--- config.mk ---
export PLATFORM = asap7
export DESIGN_NAME = notch_coef_ctrl_flat
export DESIGN_NICKNAME = d
export VERILOG_FILES = /design/src/rtl/notch_coef_ctrl_if.sv /design/src/rtl/notch_coef_ctrl.sv /design/src/flat_wrapper.sv
export SDC_FILE = /design/constraint.sdc
export NUM_CORES = 1
export LEC_CHECK = 0
export CORE_MARGIN = 1.5
export CORE_UTILIZATION = 59
export CORNER = BC
export DETAILED_ROUTE_END_ITERATION = 8
export DONT_BUFFER_PORTS = 1
export MAX_ROUTING_LAYER = M5
export PLACE_DENSITY = 0.81
export SYNTH_ARGS = -nofsm -noshare
export SYNTH_HDL_FRONTEND = slang
export SYNTH_SLANG_ARGS = --single-unit
--- constraint.sdc ---
# times in ps, capacitances in fF
create_clock -name clk -period 530 [get_ports clk]
set_input_delay 79.5 -clock clk [delete_from_list [all_inputs] [get_ports clk]]
set_output_delay 79.5 -clock clk [all_outputs]
set_load 0.5 [all_outputs]
--- src/rtl/notch_coef_ctrl_if.sv ---
// rtl/notch_coef_ctrl_if.sv - host configuration bus for the notch coefficient controller
interface notch_coef_ctrl_if #(
    parameter int W = 24
);
    logic                cfg_wr;
    logic [1:0]          cfg_addr;
    logic signed [W-1:0] cfg_wdata;
    logic                cfg_busy;
    logic                cfg_err;

    modport master (
        output cfg_wr, cfg_addr, cfg_wdata,
        input  cfg_busy, cfg_err
    );

    modport slave (
        input  cfg_wr, cfg_addr, cfg_wdata,
        output cfg_busy, cfg_err
    );
endinterface

--- src/rtl/notch_coef_ctrl.sv ---
// rtl/notch_coef_ctrl.sv - shadowed, stability-checked, gliding b1/a1/a2 coefficient controller
module notch_coef_ctrl #(
    parameter int W         = 24,
    parameter int FRAC      = 12,
    parameter int RAMP_LOG2 = 2
) (
    input  logic                clk,
    input  logic                rst,
    notch_coef_ctrl_if.slave    cfg,
    input  logic                din_valid,
    output logic signed [W-1:0] b1,
    output logic signed [W-1:0] a1,
    output logic signed [W-1:0] a2,
    output logic                bypass,
    output logic                ramp_active
);
    localparam int CW = (RAMP_LOG2 > 0) ? RAMP_LOG2 : 1;
    localparam logic [CW-1:0] LAST = CW'((1 << RAMP_LOG2) - 1);
    localparam logic signed [W+1:0] ONE = {{(W+1-FRAC){1'b0}}, 1'b1, {FRAC{1'b0}}};

    typedef enum logic [1:0] {IDLE, PEND, RAMP} state_t;

    state_t              state;
    logic signed [W-1:0] sh_b1, sh_a1, sh_a2;
    logic signed [W:0]   dl_b1, dl_a1, dl_a2;
    logic [CW-1:0]       cnt;
    logic                byp_pend;
    logic                busy_q;
    logic                err_q;

    logic                wr_shadow, wr_ctrl, commit, err_set, err_clr, stable;
    logic signed [W+1:0] a1_x, a2_x, a1_abs;

    assign cfg.cfg_busy = busy_q;
    assign cfg.cfg_err  = err_q;

    // Per-coefficient step: magnitude shifted so the glide never overshoots the target.
    function automatic logic signed [W:0] glide_step(input logic signed [W-1:0] tgt,
                                                     input logic signed [W-1:0] cur);
        logic signed [W:0] d;
        logic [W:0]        mag;
        d   = {tgt[W-1], tgt} - {cur[W-1], cur};
        mag = d[W] ? -d : d;
        mag = mag >> RAMP_LOG2;
        return d[W] ? -$signed(mag) : $signed(mag);
    endfunction

    function automatic logic signed [W-1:0] step_add(input logic signed [W-1:0] cur,
                                                     input logic signed [W:0]   dl);
        logic signed [W:0] sum;
        sum = {cur[W-1], cur} + dl;
        return sum[W-1:0];
    endfunction

    always_comb begin
        wr_shadow = cfg.cfg_wr && (cfg.cfg_addr != 2'd3);
        wr_ctrl   = cfg.cfg_wr && (cfg.cfg_addr == 2'd3);
        commit    = wr_ctrl && cfg.cfg_wdata[0];
        a1_x      = {{2{sh_a1[W-1]}}, sh_a1};
        a2_x      = {{2{sh_a2[W-1]}}, sh_a2};
        a1_abs    = a1_x[W+1] ? -a1_x : a1_x;
        stable    = !a2_x[W+1] && (a2_x < ONE) && (a1_abs < (ONE + a2_x));
        err_set   = (wr_shadow && busy_q) || (commit && (busy_q || !stable));
        err_clr   = wr_ctrl && cfg.cfg_wdata[2];
    end

    always_ff @(posedge clk) begin
        if (rst) begin
            state       <= IDLE;
            sh_b1       <= '0;
            sh_a1       <= '0;
            sh_a2       <= '0;
            dl_b1       <= '0;
            dl_a1       <= '0;
            dl_a2       <= '0;
            cnt         <= '0;
            b1          <= '0;
            a1          <= '0;
            a2          <= '0;
            byp_pend    <= 1'b1;
            bypass      <= 1'b1;
            busy_q      <= 1'b0;
            err_q       <= 1'b0;
            ramp_active <= 1'b0;
        end else begin
            if (wr_shadow && !busy_q) begin
                case (cfg.cfg_addr)
                    2'd0:    sh_b1 <= cfg.cfg_wdata;
                    2'd1:    sh_a1 <= cfg.cfg_wdata;
                    default: sh_a2 <= cfg.cfg_wdata;
                endcase
            end
            if (wr_ctrl)
                byp_pend <= cfg.cfg_wdata[1];
            if (din_valid)
                bypass <= byp_pend;
            // A new error wins over a clear arriving in the same cycle.
            if (err_set)
                err_q <= 1'b1;
            else if (err_clr)
                err_q <= 1'b0;

            case (state)
                IDLE: begin
                    if (commit && stable) begin
                        state  <= PEND;
                        busy_q <= 1'b1;
                    end
                end
                PEND: begin
                    if (din_valid) begin
                        dl_b1       <= glide_step(sh_b1, b1);
                        dl_a1       <= glide_step(sh_a1, a1);
                        dl_a2       <= glide_step(sh_a2, a2);
                        cnt         <= '0;
                        state       <= RAMP;
                        ramp_active <= 1'b1;
                    end
                end
                RAMP: begin
                    if (din_valid) begin
                        if (cnt == LAST) begin
                            b1          <= sh_b1;
                            a1          <= sh_a1;
                            a2          <= sh_a2;
                            state       <= IDLE;
                            busy_q      <= 1'b0;
                            ramp_active <= 1'b0;
                        end else begin
                            b1  <= step_add(b1, dl_b1);
                            a1  <= step_add(a1, dl_a1);
                            a2  <= step_add(a2, dl_a2);
                            cnt <= cnt + CW'(1);
                        end
                    end
                end
                default: begin
                    state       <= IDLE;
                    busy_q      <= 1'b0;
                    ramp_active <= 1'b0;
                end
            endcase
        end
    end
endmodule

--- src/flat_wrapper.sv ---
// flat-port wrapper written by rule: the top's interface ports become plain ports
module notch_coef_ctrl_flat 
#(
    parameter int W         = 24,
    parameter int FRAC      = 12,
    parameter int RAMP_LOG2 = 2
)
  (clk, rst, din_valid, b1, a1, a2, bypass, ramp_active, cfg_cfg_wr, cfg_cfg_addr, cfg_cfg_wdata, cfg_cfg_busy, cfg_cfg_err);
  notch_coef_ctrl_if #(.W(W)) cfg_i ();
  input  logic clk;
  input  logic rst;
  input  logic din_valid;
  output logic signed [W-1:0] b1;
  output logic signed [W-1:0] a1;
  output logic signed [W-1:0] a2;
  output logic bypass;
  output logic ramp_active;
  input wire logic [$bits(cfg_i.cfg_wr)-1:0] cfg_cfg_wr;
  input wire logic [$bits(cfg_i.cfg_addr)-1:0] cfg_cfg_addr;
  input wire logic [$bits(cfg_i.cfg_wdata)-1:0] cfg_cfg_wdata;
  output wire logic [$bits(cfg_i.cfg_busy)-1:0] cfg_cfg_busy;
  output wire logic [$bits(cfg_i.cfg_err)-1:0] cfg_cfg_err;
  assign cfg_i.cfg_wr = cfg_cfg_wr;
  assign cfg_i.cfg_addr = cfg_cfg_addr;
  assign cfg_i.cfg_wdata = cfg_cfg_wdata;
  assign cfg_cfg_busy = cfg_i.cfg_busy;
  assign cfg_cfg_err = cfg_i.cfg_err;
  notch_coef_ctrl #(.W(W), .FRAC(FRAC), .RAMP_LOG2(RAMP_LOG2)) u_core (.clk(clk), .rst(rst), .cfg(cfg_i), .din_valid(din_valid), .b1(b1), .a1(a1), .a2(a2), .bypass(bypass), .ramp_active(ramp_active));
endmodule
--- asap7_excerpts/config.mk ---
# Some lines of asap7/config.mk
# A value set with ?= is a default, which the design's own settings replace.
export DONT_USE_CELLS          = *x1p*_ASAP7* *xp*_ASAP7*
export DONT_USE_CELLS          += SDF* ICG*
export IO_PLACER_H             ?= M4
export IO_PLACER_V             ?= M5
export PLACE_DENSITY ?= 0.60
export MIN_ROUTING_LAYER       ?= M2
export MIN_CLK_ROUTING_LAYER   ?= M4
export MAX_ROUTING_LAYER       ?= M7
--- asap7_excerpts/tech.lef ---
# Some lines of asap7/lef/asap7_tech_1x_201209.lef
LAYER M2
  TYPE ROUTING ;
  DIRECTION HORIZONTAL ;
  WIDTH 0.018 ;
  PITCH 0.045 0.036 ;
END M2
LAYER M3
  TYPE ROUTING ;
  DIRECTION VERTICAL ;
  PITCH 0.036 ;
  WIDTH 0.018 ;
END M3
LAYER M4
  TYPE ROUTING ;
  DIRECTION HORIZONTAL ;
  PITCH 0.048 ;
  WIDTH 0.024 ;
END M4
LAYER M5
  TYPE ROUTING ;
  DIRECTION VERTICAL ;
  PITCH 0.048 ;
  WIDTH 0.024 ;
END M5
LAYER M6
  TYPE ROUTING ;
  DIRECTION HORIZONTAL ;
  PITCH 0.064 ;
  WIDTH 0.032 ;
END M6
LAYER M7
  TYPE ROUTING ;
  DIRECTION VERTICAL ;
  PITCH 0.064 ;
  WIDTH 0.032 ;
  TYPE ROUTING ;
  DIRECTION VERTICAL ;
END M7
# Some lines of asap7/lef/asap7sc7p5t_28_R_1x_220121a.lef
SITE asap7sc7p5t
  CLASS CORE ;
  SIZE 0.054 BY 0.270 ;
END asap7sc7p5t
--- asap7_excerpts/setRC.tcl ---
# Some lines of asap7/setRC.tcl
# Resistance in kohm and capacitance in fF, per um of wire. Final timing uses extracted values instead.
set_layer_rc -layer M2 -resistance 4.62311E-02 -capacitance 1.84542E-01
set_layer_rc -layer M3 -resistance 3.63251E-02 -capacitance 1.53955E-01
set_layer_rc -layer M4 -resistance 2.03083E-02 -capacitance 1.89434E-01
set_layer_rc -layer M5 -resistance 1.93005E-02 -capacitance 1.71593E-01
set_layer_rc -layer M6 -resistance 1.18619E-02 -capacitance 1.76146E-01
set_layer_rc -layer M7 -resistance 1.25311E-02 -capacitance 1.47030E-01
set_wire_rc -signal -resistance 3.23151E-02 -capacitance 1.73323E-01
set_wire_rc -clock -resistance 5.13971E-02 -capacitance 1.44549E-01
--- asap7_excerpts/cells.lib ---
/* Parts of the Liberty data used for synthesis and timing (excerpt, values as in the source). It
   holds, for a selection of cell families, the type with the most instances after synthesis of the
   first run. Some cells of the worst setup path after layout of the first run are included. Some of
   that path's arcs have their delay table, in full. Where several tables fit an arc's edges, the
   slowest sets its delay; tables that set no delay on this path are left out. Further tables are
   examples, with their first few index points only. All files have the units and conditions of the
   first. Other cells, attributes and tables are omitted. */
/* asap7/lib/NLDM/asap7sc7p5t_INVBUF_RVT_FF_nldm_220122.lib.gz */
library (asap7sc7p5t_INVBUF_RVT_FF_nldm_211120) {
  delay_model : table_lookup;
  capacitive_load_unit (1,ff);
  leakage_power_unit : "1pW";
  time_unit : "1ps";
  voltage_unit : "1V";
  nom_temperature : 0;
  nom_voltage : 0.77;
  operating_conditions (PVT_0P77V_0C) {
    process : 1;
    temperature : 0;
    voltage : 0.77;
  }
  cell (INVx1_ASAP7_75t_R) {
    area : 0.04374;
    leakage_power () {
      value : 32.6162;
    }
    pin (Y) {
      direction : output;
      function : "!A";
    }
    pin (A) {
      direction : input;
      capacitance : 0.683716;
    }
  }
}
/* asap7/lib/NLDM/asap7sc7p5t_SIMPLE_RVT_FF_nldm_211120.lib.gz */
library (asap7sc7p5t_SIMPLE_RVT_FF_nldm_250407) {
  lu_table_template (delay_template_7x7) {
    variable_1 : input_net_transition;
    variable_2 : total_output_net_capacitance;
  }
  power_lut_template (power_template_7x7) {
    variable_1 : input_transition_time;
    variable_2 : total_output_net_capacitance;
  }
  cell (FAx1_ASAP7_75t_R) {
    area : 0.20412;
    pin (CON) {
      direction : output;
      function : "(!A * !B) + (!A * !CI) + (!B * !CI)";
      timing () {
        related_pin : "A";
        timing_sense : negative_unate;
        timing_type : combinational;
        when : "(B * !CI)";
        cell_rise (delay_template_7x7) {
          index_1 ("5, 10, 20, 40, 80, 160, 320");
          index_2 ("0.72, 1.44, 2.88, 5.76, 11.52, 23.04, 46.08");
          values ( \
            "14.0461, 17.826, 25.3027, 40.1653, 69.8588, 129.158, 247.807", \
            "15.4004, 19.193, 26.6919, 41.5799, 71.2777, 130.575, 249.227", \
            "17.8778, 21.6702, 29.188, 44.1122, 73.8166, 133.172, 251.794", \
            "21.6388, 25.9933, 33.9715, 48.9465, 78.7115, 138.073, 256.703", \
            "27.0701, 32.2789, 41.6533, 58.1938, 88.3049, 147.743, 266.43", \
            "34.8214, 41.4563, 52.8938, 72.6557, 106.498, 167.01, 285.841", \
            "46.884, 55.0603, 69.4359, 94.0629, 134.407, 203.157, 324.664" \
          );
        }
      }
    }
    pin (SN) {
      direction : output;
      function : "(A * B * !CI) + (A * !B * CI) + (!A * B * CI) + (!A * !B * !CI)";
    }
    pin (A) {
      direction : input;
      capacitance : 2.04328;
    }
    pin (B) {
      direction : input;
      capacitance : 2.24198;
    }
    pin (CI) {
      direction : input;
      capacitance : 1.65129;
    }
  }
  cell (NAND2x1_ASAP7_75t_R) {
    area : 0.08748;
    cell_leakage_power : 73.0228;
    leakage_power () {
      value : 73.0228;
    }
    pin (Y) {
      direction : output;
      function : "(!A) + (!B)";
      internal_power () {
        related_pin : "B";
        rise_power (power_template_7x7) {
          index_1 ("5, 10, 20");
          index_2 ("0.72, 1.44");
          values ( \
            "0.258992, 0.283162", \
            "0.236216, 0.257186", \
            "0.228164, 0.240709" \
          );
        }
      }
    }
    pin (A) {
      direction : input;
      capacitance : 1.07898;
    }
    pin (B) {
      direction : input;
      capacitance : 1.08055;
    }
  }
  cell (XNOR2x2_ASAP7_75t_R) {
    area : 0.16038;
    cell_leakage_power : 154.365;
    leakage_power () {
      value : 154.365;
    }
    pin (Y) {
      direction : output;
      function : "(A * B) + (!A * !B)";
      timing () {
        related_pin : "B";
        timing_sense : negative_unate;
        timing_type : combinational;
        when : "!A";
        cell_fall (delay_template_7x7) {
          index_1 ("5, 10, 20, 40, 80, 160, 320");
          index_2 ("1.44, 2.88, 5.76, 11.52, 23.04, 46.08, 92.16");
          values ( \
            "24.56, 27.1547, 31.4057, 38.8004, 52.5193, 79.3931, 132.907", \
            "25.7601, 28.3497, 32.6001, 39.9901, 53.7281, 80.5736, 134.113", \
            "27.6704, 30.2613, 34.5213, 41.9206, 55.6373, 82.525, 136.033", \
            "30.3133, 32.8804, 37.1038, 44.4967, 58.2212, 85.0833, 138.608", \
            "34.0129, 36.5606, 40.8017, 48.1692, 61.8567, 88.7215, 142.259", \
            "38.8308, 41.4018, 45.6585, 53.0398, 66.7461, 93.5975, 147.034", \
            "44.7823, 47.3656, 51.6344, 59.0338, 72.7726, 99.6366, 153.142" \
          );
        }
      }
      internal_power () {
        related_pin : "B";
        rise_power (power_template_7x7) {
          index_1 ("5, 10");
          index_2 ("1.44, 2.88, 5.76");
          values ( \
            "1.28126, 1.30148, 1.31864", \
            "1.26902, 1.28803, 1.30624" \
          );
        }
      }
    }
    pin (A) {
      direction : input;
      capacitance : 1.08224;
    }
    pin (B) {
      direction : input;
      capacitance : 1.01434;
    }
  }
}
**The excerpt's cells in the synthesized netlist of the first run**

Cells by type:

| cell | number | total area (µm²) |
|---|---|---|
| XNOR2x2 | 242 | 38.812 |
| NAND2x1 | 233 | 20.383 |
| INVx1 | 232 | 10.148 |
| FAx1 | 13 | 2.654 |
| other types (47) | 2,230 | 283.319 |
| total | 2,950 | 355.315 |

**Worst setup path after layout of the first run, arc by arc**

With extracted wires. A load is pins plus wire; the timer also models wire resistance, so a delay can differ from the table's value at that load.

- Path kind: register to register
- Clock arrival at the launching flip-flop: 66.8 ps

Arcs:

| cell | arc | edges | input wire delay (ps) | input slew (ps) | fanout | load (fF) | cell delay (ps) |
|---|---|---|---|---|---|---|---|
| DFFHQNx1 | CLK to QN | rise to rise | 0.0 | 13.0 | 2 | 2.33 | 42.6 |
| BUFx3 | A to Y | rise to rise | 0.4 | 23.1 | 12 | 9.97 | 24.5 |
| AO22x1 | A2 to Y | rise to rise | 0.7 | 24.2 | 1 | 0.88 | 21.7 |
| AO32x1 | B1 to Y | rise to rise | 0.1 | 10.1 | 2 | 2.14 | 23.3 |
| AO32x1 | A2 to Y | rise to rise | 0.2 | 18.4 | 2 | 2.06 | 23.9 |
| AO31x2 | B to Y | rise to rise | 0.1 | 18.0 | 3 | 3.49 | 24.7 |
| AO21x2 | A1 to Y | rise to rise | 0.5 | 16.1 | 3 | 3.33 | 20.0 |
| AND2x4 | B to Y | rise to rise | 0.3 | 14.4 | 3 | 3.52 | 17.1 |
| AOI21x1 | A1 to Y | rise to fall | 0.3 | 9.8 | 2 | 2.86 | 11.9 |
| MAJx2 | C to Y | fall to fall | 0.5 | 18.9 | 1 | 2.17 | 24.2 |
| FAx1 | A to CON | fall to rise | 0.2 | 11.4 | 2 | 3.03 | 27.6 |
| BUFx3 | A to Y | rise to rise | 0.5 | 51.5 | 1 | 1.58 | 20.8 |
| BUFx6f | A to Y | rise to rise | 0.2 | 8.0 | 35 | 31.50 | 20.4 |
| NOR2x1 | A to Y | rise to fall | 6.1 | 43.2 | 1 | 0.73 | 14.2 |
| OR4x1 | D to Y | fall to fall | 0.1 | 15.0 | 1 | 1.37 | 29.6 |
| AOI21x1 | A1 to Y | fall to rise | 0.1 | 13.7 | 2 | 2.48 | 13.5 |
| OAI21x1 | B to Y | rise to fall | 0.3 | 21.0 | 2 | 2.31 | 13.9 |
| AOI211x1 | C to Y | fall to rise | 0.4 | 17.6 | 3 | 2.57 | 19.2 |
| AND4x2 | B to Y | rise to rise | 0.4 | 30.2 | 5 | 4.45 | 35.9 |
| BUFx3 | A to Y | rise to rise | 0.6 | 22.4 | 3 | 3.52 | 18.5 |
| AO21x1 | A2 to Y | rise to rise | 0.2 | 10.8 | 1 | 1.15 | 15.3 |
| XNOR2x2 | B to Y | rise to fall | 0.1 | 10.6 | 1 | 1.14 | 25.3 |
| OAI21x1 | A2 to Y | fall to rise | 0.1 | 7.7 | 1 | 0.69 | 8.2 |

- Arrival time: 575.5 ps
- Data required time: 582.5 ps
- Path slack: 7.0 ps

==> impl_metrics.csv, run 1 <==
group,metric,value,unit
cells_and_area,instances_no_fill,3110,
grt,gr-total-overflow,0,
placement,pre_cts_slack,-1.19,ps
timing,layout_min_cycle_time,523,ps
cells_and_area,seqCellArea,64.8,sq um
clocking,path_clk_slew,19,ps
yosys,yosys_register_bits,222,
yosys,ys_warn_count,1,
detailed_routing,detail_route.wl_per_cell,2.74,um
die,initial_utilization,59.6,%
worst_setup_path,r2r_cells,22,
detailed_routing,wl_m3,4460,um
cells_and_area,utilization,61.5,%
timing,final-setup-viol-count,0,
detailed_routing,drt_iter0_drc,638,
worst_setup_path,rr_endpoint,"u_core.dl_b1[17]",
hold_path,hp-class,"input pin to register",
yosys,netlist_area,355,sq um
timing,fmax,1910,MHz
die,design.portCount,106,
grt,gr-usage-all-layers,16.7,%
yosys,seq_area_frac_synth,18.2,%
yosys,synth_nets,2993,
placement,place.port_buffers,0,
pwr,finalPower,2.41,mW
clocking,clockBufferDepth,3,
clocking,numCtsBuffers,15,
worst_setup_path,arrival,575,ps
flow_run,cap_violations,0,
worst_setup_path,crit_required,583,ps
die,core_area,596,sq um
yosys,synth_area_leaders,"DFFHQNx1 18%, XNOR2x2 11%, OA211x2 7.3%",
timing,worst_slew_pin_slew,233,ps
clocking,cts_tree,"built",
detailed_routing,routed_via_density,8.91,
placement,place_inst,3068,
detailed_routing,wl_m2,2930,um
detailed_routing,drt.antenna.violating_nets,0,
yosys,synthTopCellsByCount,"242 x XNOR2x2, 233 x NAND2x1, 232 x INVx1",
yosys,synth_top_area_share,18.2,%
cells_and_area,n_fill_cell,2908,
timing,worst_slack,7.03,ps
hold_path,holdPathEnd,"u_core.sh_a1[2]",
cells_and_area,drive_gt1_share,43.4,%
yosys,avgSynthCellArea,0.120,sq um
cells_and_area,diodes,0,
worst_setup_path,critical_path_class,"register to register",
clocking,cts_root_buffer,"BUFx8",
cells_and_area,fin_nets,2964,
clocking,holdBufCountCts,0,
status,outcome,"finished clean",
worst_setup_path,path_max_fanout,35,
timing,skew,6.50,ps
yosys,synthCells,2950,
detailed_routing,drt_pre_antenna_iters,4,
grt,grt_pass1_vias,24800,
die,die_x,27.5,um
timing,slew_headroom,27.0,%
grt,grt_pass1_wl,12900,um
yosys,synthArstFlopShare,0,%
worst_setup_path,r2r_slack,7,ps
placement,dpl-instance-area,359,sq um
timing,slew_violations,0,
placement,gp_congestion,0.658,
detailed_routing,route.detailed.drc,0,
clocking,cts_htree_levels,1,
cells_and_area,area_growth,3.05,%
clocking,cts_sinks,222,
clocking,clk_latency,67,ps
placement,dpl.hpwl,6460,um
worst_setup_path,worstReg2RegStart,"u_core.b1[9]",
worst_setup_path,start_kind,"register",
die,die_y,27.5,um
detailed_routing,dr_total_vias,27700,
detailed_routing,wl,8530,um
yosys,synth.largest_area_cell,"DFFHQNx1",
hold_path,hold_start,"cfg_cfg_wdata[2]",
worst_setup_path,cp-end-kind,"register",
pwr,p_leak,269,nW
cells_and_area,final_cell_area,366,sq um
timing,finalHoldViolations,0,
pwr,worst_ir_drop_vdd,3.40,mV
detailed_routing,wl_m4,950,um
yosys,synth.most_common_cell,"XNOR2x2",
grt,grt_max_degree,130,
yosys,synth_ff_type,"DFFHQNx1",
cells_and_area,multi_input_area,263,sq um
timing,whs,18.6,ps
timing,tns,0,ps
yosys,synth.distinct_cells,51,
timing,fin_crit_sh,98.7,%
hold_path,min_path_cells,1,
die,rows,90,
pwr,power_density,6590,mW/mm^2
die,dieArea,758,sq um
report_power, final:
| group | switching, mW | total [mW] | leakage, nW | internal (mW) |
|---|---|---|---|---|
| Combinational | 0.572 | 1.20 | 227 | 0.629 |
| Clock | 0.266 | 0.542 | 5.63 | 0.275 |
| Sequential | 0.0193 | 0.671 | 36.5 | 0.651 |
cells by family after synthesis:
logic type | share of synthesized area (%)
XOR/XNOR | 14.4
flip-flops | 18.2
adder cells (fa/ha/maj) | 3.33
buffers and inverters | 7.89
AND/OR/NAND/NOR | 24.9
AO/OA/AOI/OAI | 31.2
cell type report:
type | instances | area share (%)
Clock buffer | 17 | 1.35
Clock inverter | 9 | 0.307
Inverter | 244 | 2.97
Sequential cell | 222 | 17.7
Timing Repair Buffer | 180 | 4.42
Multi-Input combinational cell | 2258 | 71.8
Tap cell | 180 | 1.43
layer usage:
metal / vias to the layer above / part of all wire (%) / GRT usage, %
M1: 10400 / - / -
M3: 1689 / 52 / 28.8
M6: 0 / 0 / -
M5: 0 / 2.2 / 1.84
M7: - / 0 / -
M2: 15500 / 34 / 27.9
M4: 130 / 11 / 3.20
placed cells by master (no fill, tap or decap), drive strengths merged, types with 23 or more instances in the layout:
cell / instances
AOI21: 56
BUF: 197
OA211: 221
OR3: 162
AND2: 172
AO22: 44
NOR2: 60
AO21: 206
XNOR2: 246
AND3: 90
OR2: 72
AOI211: 37
AND4: 51
NAND2: 233
AND5: 28
XOR2: 73
OA21: 101
AO32: 23
OR4: 31
MAJ: 70
INV: 252
AO221: 48
OAI21: 71
DFFHQN: 222
what timing repair did:
action,CTS,global route
resized for setup,1,8
setup endpoints to repair,1,17
endpoints found under the hold margin,0,0
gates cloned,0,1
pin swaps,0,11
setup buffers,0,15
registers in the layout, indices dropped and copies added, names as in the netlist, 2 cells and up:
name / flops
u_core.dl_a2: 23
u_core.sh_b1: 24
u_core.a1: 24
u_core.b1: 24
u_core.dl_b1: 23
u_core.state: 2
u_core.a2: 24
u_core.sh_a1: 24
u_core.sh_a2: 24
u_core.cnt: 2
u_core.dl_a1: 23
how the worst max path moves through the flow:
stage,start,to,depth (start not counted)
finish,u_core.b1[9],u_core.dl_b1[17],22
global route,u_core.b1[9],u_core.dl_b1[17],22
CTS,u_core.sh_a2[10],u_core.dl_a2[21],19
detailed placement,u_core.sh_a2[10],u_core.dl_a2[21],19
global placement,u_core.sh_a2[10],u_core.dl_a2[21],19
floorplan,u_core.b1[5],u_core.dl_b1[19],25
critical path, stage by stage, from the launching register on:
cell      delay, ps
DFFHQNx1         43
BUFx3            25
AO22x1           22
AO32x1           23
AO32x1           24
AO31x2           25
AO21x2           20
AND2x4           17
AOI21x1          12
MAJx2            24
FAx1             28
BUFx3            21
BUFx6f           20
NOR2x1           14
OR4x1            30
AOI21x1          14
OAI21x1          14
AOI211x1         19
AND4x2           36
BUFx3            19
AO21x1           15
XNOR2x2          25
OAI21x1           8
(Power assumes the default switching activity.)
==> run 2: changes to the inputs <==
CORE_MARGIN = 1.2   (was 1.5)
RECOVER_POWER = 50   (was not set)
==> run 2 against run 1 <==
Effect of this change: hold slack improved by 0.061 ps; die area fell by 4.3%; first-iteration DRC count rose by 13%; via count barely moved; setup slack improved by 0.52 ps; maximum frequency barely moved; power fell by 0.21%; critical endpoint unchanged.
==> impl_metrics.csv, run 2 (same netlist as run 1, synthesis figures left out) <==
group,metric,value,unit
die,initial_utilization,59.8,%
cells_and_area,layout_commonest_cell,"XNOR2x2",
clocking,cts_tree,"built",
worst_setup_path,critical_path_class,"register to register",
detailed_routing,dr_total_vias,27700,
worst_setup_path,crit_required,583,ps
clocking,cts_root_buffer,"BUFx8",
cells_and_area,instances_no_fill,3119,
clocking,path_clk_slew,14,ps
detailed_routing,wl,8530,um
placement,place.port_buffers,0,
detailed_routing,drt_iter0_drc,723,
grt,grt_max_degree,80,
timing,worst_slew_pin_slew,234,ps
flow_run,cap_violations,0,
timing,finalHoldViolations,0,
clocking,cts_sinks,222,
worst_setup_path,arrival,576,ps
detailed_routing,wl_m3,4460,um
pwr,power_density,6580,mW/mm^2
worst_setup_path,cp-end-kind,"register",
cells_and_area,drive_gt1_share,43.4,%
grt,grt_pass1_wl,13000,um
detailed_routing,routed_via_density,8.88,
timing,layout_min_cycle_time,522,ps
timing,fin_crit_sh,98.6,%
hold_path,hp-class,"input pin to register",
timing,rsz0062_at_grt,"yes",
detailed_routing,top_layer,"M5",
worst_setup_path,slowest_delay,48,ps
status,outcome,"finished clean",
detailed_routing,wl_m2,2910,um
detailed_routing,drt_pre_antenna_iters,5,
detailed_routing,wl_m4,967,um
die,rows,90,
timing,final-setup-viol-count,0,
cells_and_area,diodes,0,
worst_setup_path,cpLargestDelayFamily,"compound AO/OA/AOI/OAI gates",
worst_setup_path,path_max_fanout,4,
detailed_routing,drt.antenna.violating_nets,0,
detailed_routing,route.detailed.drc,0,
worst_setup_path,cp_num_buf_inv,1,
timing,slew_headroom,26.8,%
pwr,p_leak,268,nW
timing,skew,6.56,ps
die,dieArea,726,sq um
pwr,finalPower,2.41,mW
worst_setup_path,worst_path_max_delay_cell,"DFFHQNx1",
cells_and_area,layout_common_cells,"242 x XNOR2x2, 235 x INVx1, 233 x NAND2x1",
die,die_y,26.9,um
cells_and_area,area_growth,2.99,%
clocking,clk_latency,67,ps
clocking,cts_htree_levels,1,
worst_setup_path,r2r_cells,23,
die,core_area,594,sq um
worst_setup_path,crit_chain,"XNOR2x2 > AND2x2 > AO32x1 > AO21x2 > AO31x2 > AO21x2 > AND2x4 > AOI21x1 > MAJx2 > FAx1 > AO21x2 > NOR3x1 > AO22x1 > AO21x1 > OAI21x1 > AOI21x1 > OAI21x1 > AOI211x1 > AND4x2 > BUFx3 > AO21x1 > XNOR2x2 > OAI21x1",
cells_and_area,fin_nets,2974,
timing,slew_violations,0,
hold_path,min_path_cells,1,
timing,fmax,1910,MHz
worst_setup_path,worstSetupPathDepth,23,
placement,gp_congestion,0.689,
detailed_routing,detail_route.wl_per_cell,2.73,um
pwr,worst_ir_drop_vdd,3.47,mV
grt,gr-total-overflow,0,
clocking,numCtsBuffers,15,
placement,dpl.hpwl,6540,um
clocking,holdBufCountCts,0,
worst_setup_path,start_kind,"register",
die,design.portCount,106,
clocking,clockBufferDepth,3,
placement,place_inst,3070,
grt,grt_pass1_vias,24700,
die,die_x,26.9,um
grt,gr-usage-all-layers,17.5,%
## run 2: changes by cell type in the layout (fill, tap and decap cells not counted), moves of 2 or more
cell    change
BUFx2      +47
INVx6       -2
INVx1       +4
BUFx3      -34
BUFx6f      -2
INVx2       -4
## run 2: worst paths after layout
path	startpoint	end	slack, ps
worst max-delay path	u_core.sh_b1[5]	u_core.dl_b1[17]	8
worst min-delay path	rst	u_core.dl_a1[22]	19
worst min register to register	u_core.dl_a1[1]	u_core.dl_a1[1]	40
worst max register to register	u_core.sh_b1[5]	u_core.dl_b1[17]	8
## run 2: through the flow
stage / worst slack [ps] / hold WS, ps / util [%] / TNS [ps] / area [sq um]
6_report: 7.55 / 18.7 / 61.6 / 0 / 366
5_1_grt: -4.85 / 16.4 / 61.6 / -7.56 / 366
4_1_cts: 0.712 / 15.0 / 61.3 / 0 / 364
3_5_place_dp: -0.135 / 40.2 / 60.3 / -0.135 / 359
3_3_place_gp: 6.35 / 40.7 / 60.3 / 0 / 359
2_1_floorplan: -1.66 / 39.0 / - / -1.66 / 356
## run 2: worst reg2reg max path: cells and delay by family (launching register included)
| kind | cells | stage delay, ps |
|---|---|---|
| AOI/OAI and AO/OA | 14 | 252 |
| and+or+nand+nor | 4 | 86 |
| xor gates and xnor gates | 2 | 59 |
| DFF | 1 | 48 |
| adders and majority gates | 2 | 47 |
| buffers and inverters | 1 | 18 |
## run 2: power breakdown
| group | switching, mW | internal, mW |
|---|---|---|
| combinational | 0.572 | 0.634 |
| clock | 0.254 | 0.276 |
| sequential | 0.0198 | 0.652 |
| total | 0.846 | 1.56 |
## run 2: what timing repair did
item,4_1_cts,5_1_grt
endpoints found under the setup margin,1,15
resized for setup,1,10
setup buffers,0,24
pin swaps,0,12
## run 2: routing by layer
metal	global-route usage, %	vias to the layer above
M1	-	10400
M2	29.3	15400
M3	30.0	1752
M4	3.53	130
M5	1.86	0
M6	-	0
M7	-	-
## run 2: area by class of cell
type | count | area (sq um)
Timing Repair Buffer | 190 | 16.5
Multi-Input combinational cell | 2258 | 263
Clock inverter | 5 | 0.467
Tap cell | 180 | 5.25
Inverter | 244 | 10.8
Fill cell | 3020 | 228
Sequential cell | 222 | 64.7
Clock buffer | 20 | 5.15
==> run 3: changes to the inputs <==
CORE_UTILIZATION = 30   (was 59)
PLACE_DENSITY = 0.49   (was 0.81)
==> run 3 against run 2 <==
Effect of this change: cell count up 5.2%; first-iteration DRC count down 10%; critical endpoint is now u_core.dl_a1[20]; sequential cell count unchanged; hold slack better by 1.1 ps; maximum frequency up 0.97%; power up 3.2%; critical path depth down 1.
==> impl_metrics.csv, run 3 (same netlist as run 1, synthesis figures left out) <==
group,metric,value,unit
status,outcome,"finished clean",
cells_and_area,area_growth,4.83,%
worst_setup_path,cp-end-kind,"register",
die,design.portCount,106,
clocking,cts_htree_levels,1,
hold_path,hp-class,"input pin to register",
worst_setup_path,crit_required,594,ps
timing,finalHoldViolations,0,
cells_and_area,fin_nets,2997,
die,die_y,36.8,um
timing,skew,5.66,ps
timing,fmax,1930,MHz
grt,gr-usage-all-layers,11.0,%
worst_setup_path,crit_chain,"BUFx3 > INVx1 > NAND2x1 > AO32x1 > OR4x1 > AOI211x1 > OR3x1 > MAJx2 > MAJx2 > MAJx2 > FAx1 > BUFx3 > BUFx6f > INVx1 > BUFx3 > AOI211x1 > AO21x1 > OA211x2 > OA211x2 > OR2x2 > OA211x2 > OR3x1",
clocking,path_clk_slew,13,ps
placement,place.port_buffers,0,
worst_setup_path,slowest_delay,41,ps
timing,worst_slew_pin_slew,208,ps
detailed_routing,drt_iter0_drc,648,
clocking,cts_root_buffer,"BUFx8",
grt,gr-total-overflow,0,
cells_and_area,diodes,0,
grt,grt_pass1_wl,14300,um
flow_run,cap_violations,0,
timing,tns,0,ps
cells_and_area,layout_commonest_cell,"XNOR2x2",
worst_setup_path,r2r_slack,13,ps
grt,grt_pass1_vias,23400,
timing,slew_headroom,35.2,%
detailed_routing,drt.antenna.violating_nets,0,
cells_and_area,multi_input_area,263,sq um
worst_setup_path,cp_num_buf_inv,6,
cells_and_area,drive_gt1_share,43.8,%
timing,slew_violations,0,
worst_setup_path,start_kind,"register",
die,initial_utilization,30.4,%
detailed_routing,routed_via_density,8.34,
placement,pre_cts_slack,-0.610,ps
detailed_routing,wl,9980,um
worst_setup_path,path_max_fanout,10,
clocking,cts_tree,"built",
timing,rsz0062_at_grt,"no",
detailed_routing,route.detailed.drc,0,
die,die_x,36.8,um
timing,layout_min_cycle_time,517,ps
die,rows,126,
clocking,cts_sinks,222,
detailed_routing,dr_total_vias,27300,
grt,grt_max_degree,80,
timing,final-setup-viol-count,0,
detailed_routing,drt_pre_antenna_iters,4,
clocking,holdBufCountCts,0,
cells_and_area,n_fill_cell,5658,
timing,fin_crit_sh,97.6,%
clocking,numCtsBuffers,16,
die,dieArea,0.00136,sq mm
pwr,power_density,6670,mW/mm^2
placement,dpl.hpwl,7720,um
cells_and_area,seqCellArea,64.7,sq um
clocking,clk_latency,68,ps
pwr,finalPower,2.48,mW
timing,worst_slack,12.6,ps
worst_setup_path,worst_path_max_delay_cell,"DFFHQNx1",
worst_setup_path,critical_path_class,"register to register",
clocking,clockBufferDepth,3,
placement,gp_congestion,0.653,
pwr,p_leak,270,nW
die,core_area,0.00117,sq mm
worst_setup_path,cpLargestDelayFamily,"compound AO/OA/AOI/OAI gates",
cells_and_area,layout_common_cells,"242 x XNOR2x2, 233 x INVx1, 233 x NAND2x1",
worst_setup_path,arrival,581,ps
detailed_routing,detail_route.wl_per_cell,3.04,um
pwr,worst_ir_drop_vdd,2.74,mV
==> run 3: per-stage QoR <==
| step | hold slack [ps] | std cells | utilization (%) | area [sq um] |
|---|---|---|---|---|
| global route | 14.1 | 3280 | 31.9 | 372 |
| CTS | 12.4 | 3275 | 31.9 | 373 |
| finish | 19.8 | 3280 | 31.9 | 372 |
| detailed placement | 45.1 | 3247 | 31.3 | 366 |
| floorplan | 39.0 | 2950 | - | 356 |
| global placement | 44.9 | 3247 | 31.3 | 366 |
==> run 3: path summary, 6_finish.rpt <==
kind / end / start / cells past startpoint
max: u_core.dl_a1[20] / u_core.a1[15] / 22
min: u_core.sh_a2[0] / cfg_cfg_wdata[0] / 1
max reg2reg: u_core.dl_a1[20] / u_core.a1[15] / 22
min reg2reg: u_core.dl_a1[1] / u_core.dl_a1[1] / 1
==> run 3: where the power goes <==
| group | switching (mW) | total, mW | internal, mW | leakage (nW) |
|---|---|---|---|---|
| clock | 0.264 | 0.600 | 0.336 | 6.42 |
| combinational | 0.580 | 1.21 | 0.633 | 227 |
| sequential | 0.0188 | 0.671 | 0.652 | 36.4 |
==> run 3: timing repair <==
action | CTS | global route
setup buffers | 0 | 5
gates resized for setup | 0 | 3
endpoints found under the setup margin | 0 | 13
==> run 3: metal layers <==
| metal | global-route usage, % | wire length, um | up-vias |
|---|---|---|---|
| M3 | 17.0 | 4740 | 1067 |
| M6 | - | 0 | 0 |
| M2 | 20.6 | 4340 | 15700 |
| M7 | - | 0 | - |
| M1 | - | - | 10500 |
| M4 | 1.97 | 653 | 114 |
| M5 | 1.36 | 251 | 0 |
==> run 3: layout make-up <==
class	count	share of cell area [%]
Timing Repair Buffer	212	4.86
Tap cell	316	2.47
Inverter	244	2.91
Clock buffer	25	1.71
Multi-Input combinational cell	2258	70.6
Sequential cell	222	17.4
Clock inverter	3	0.0665
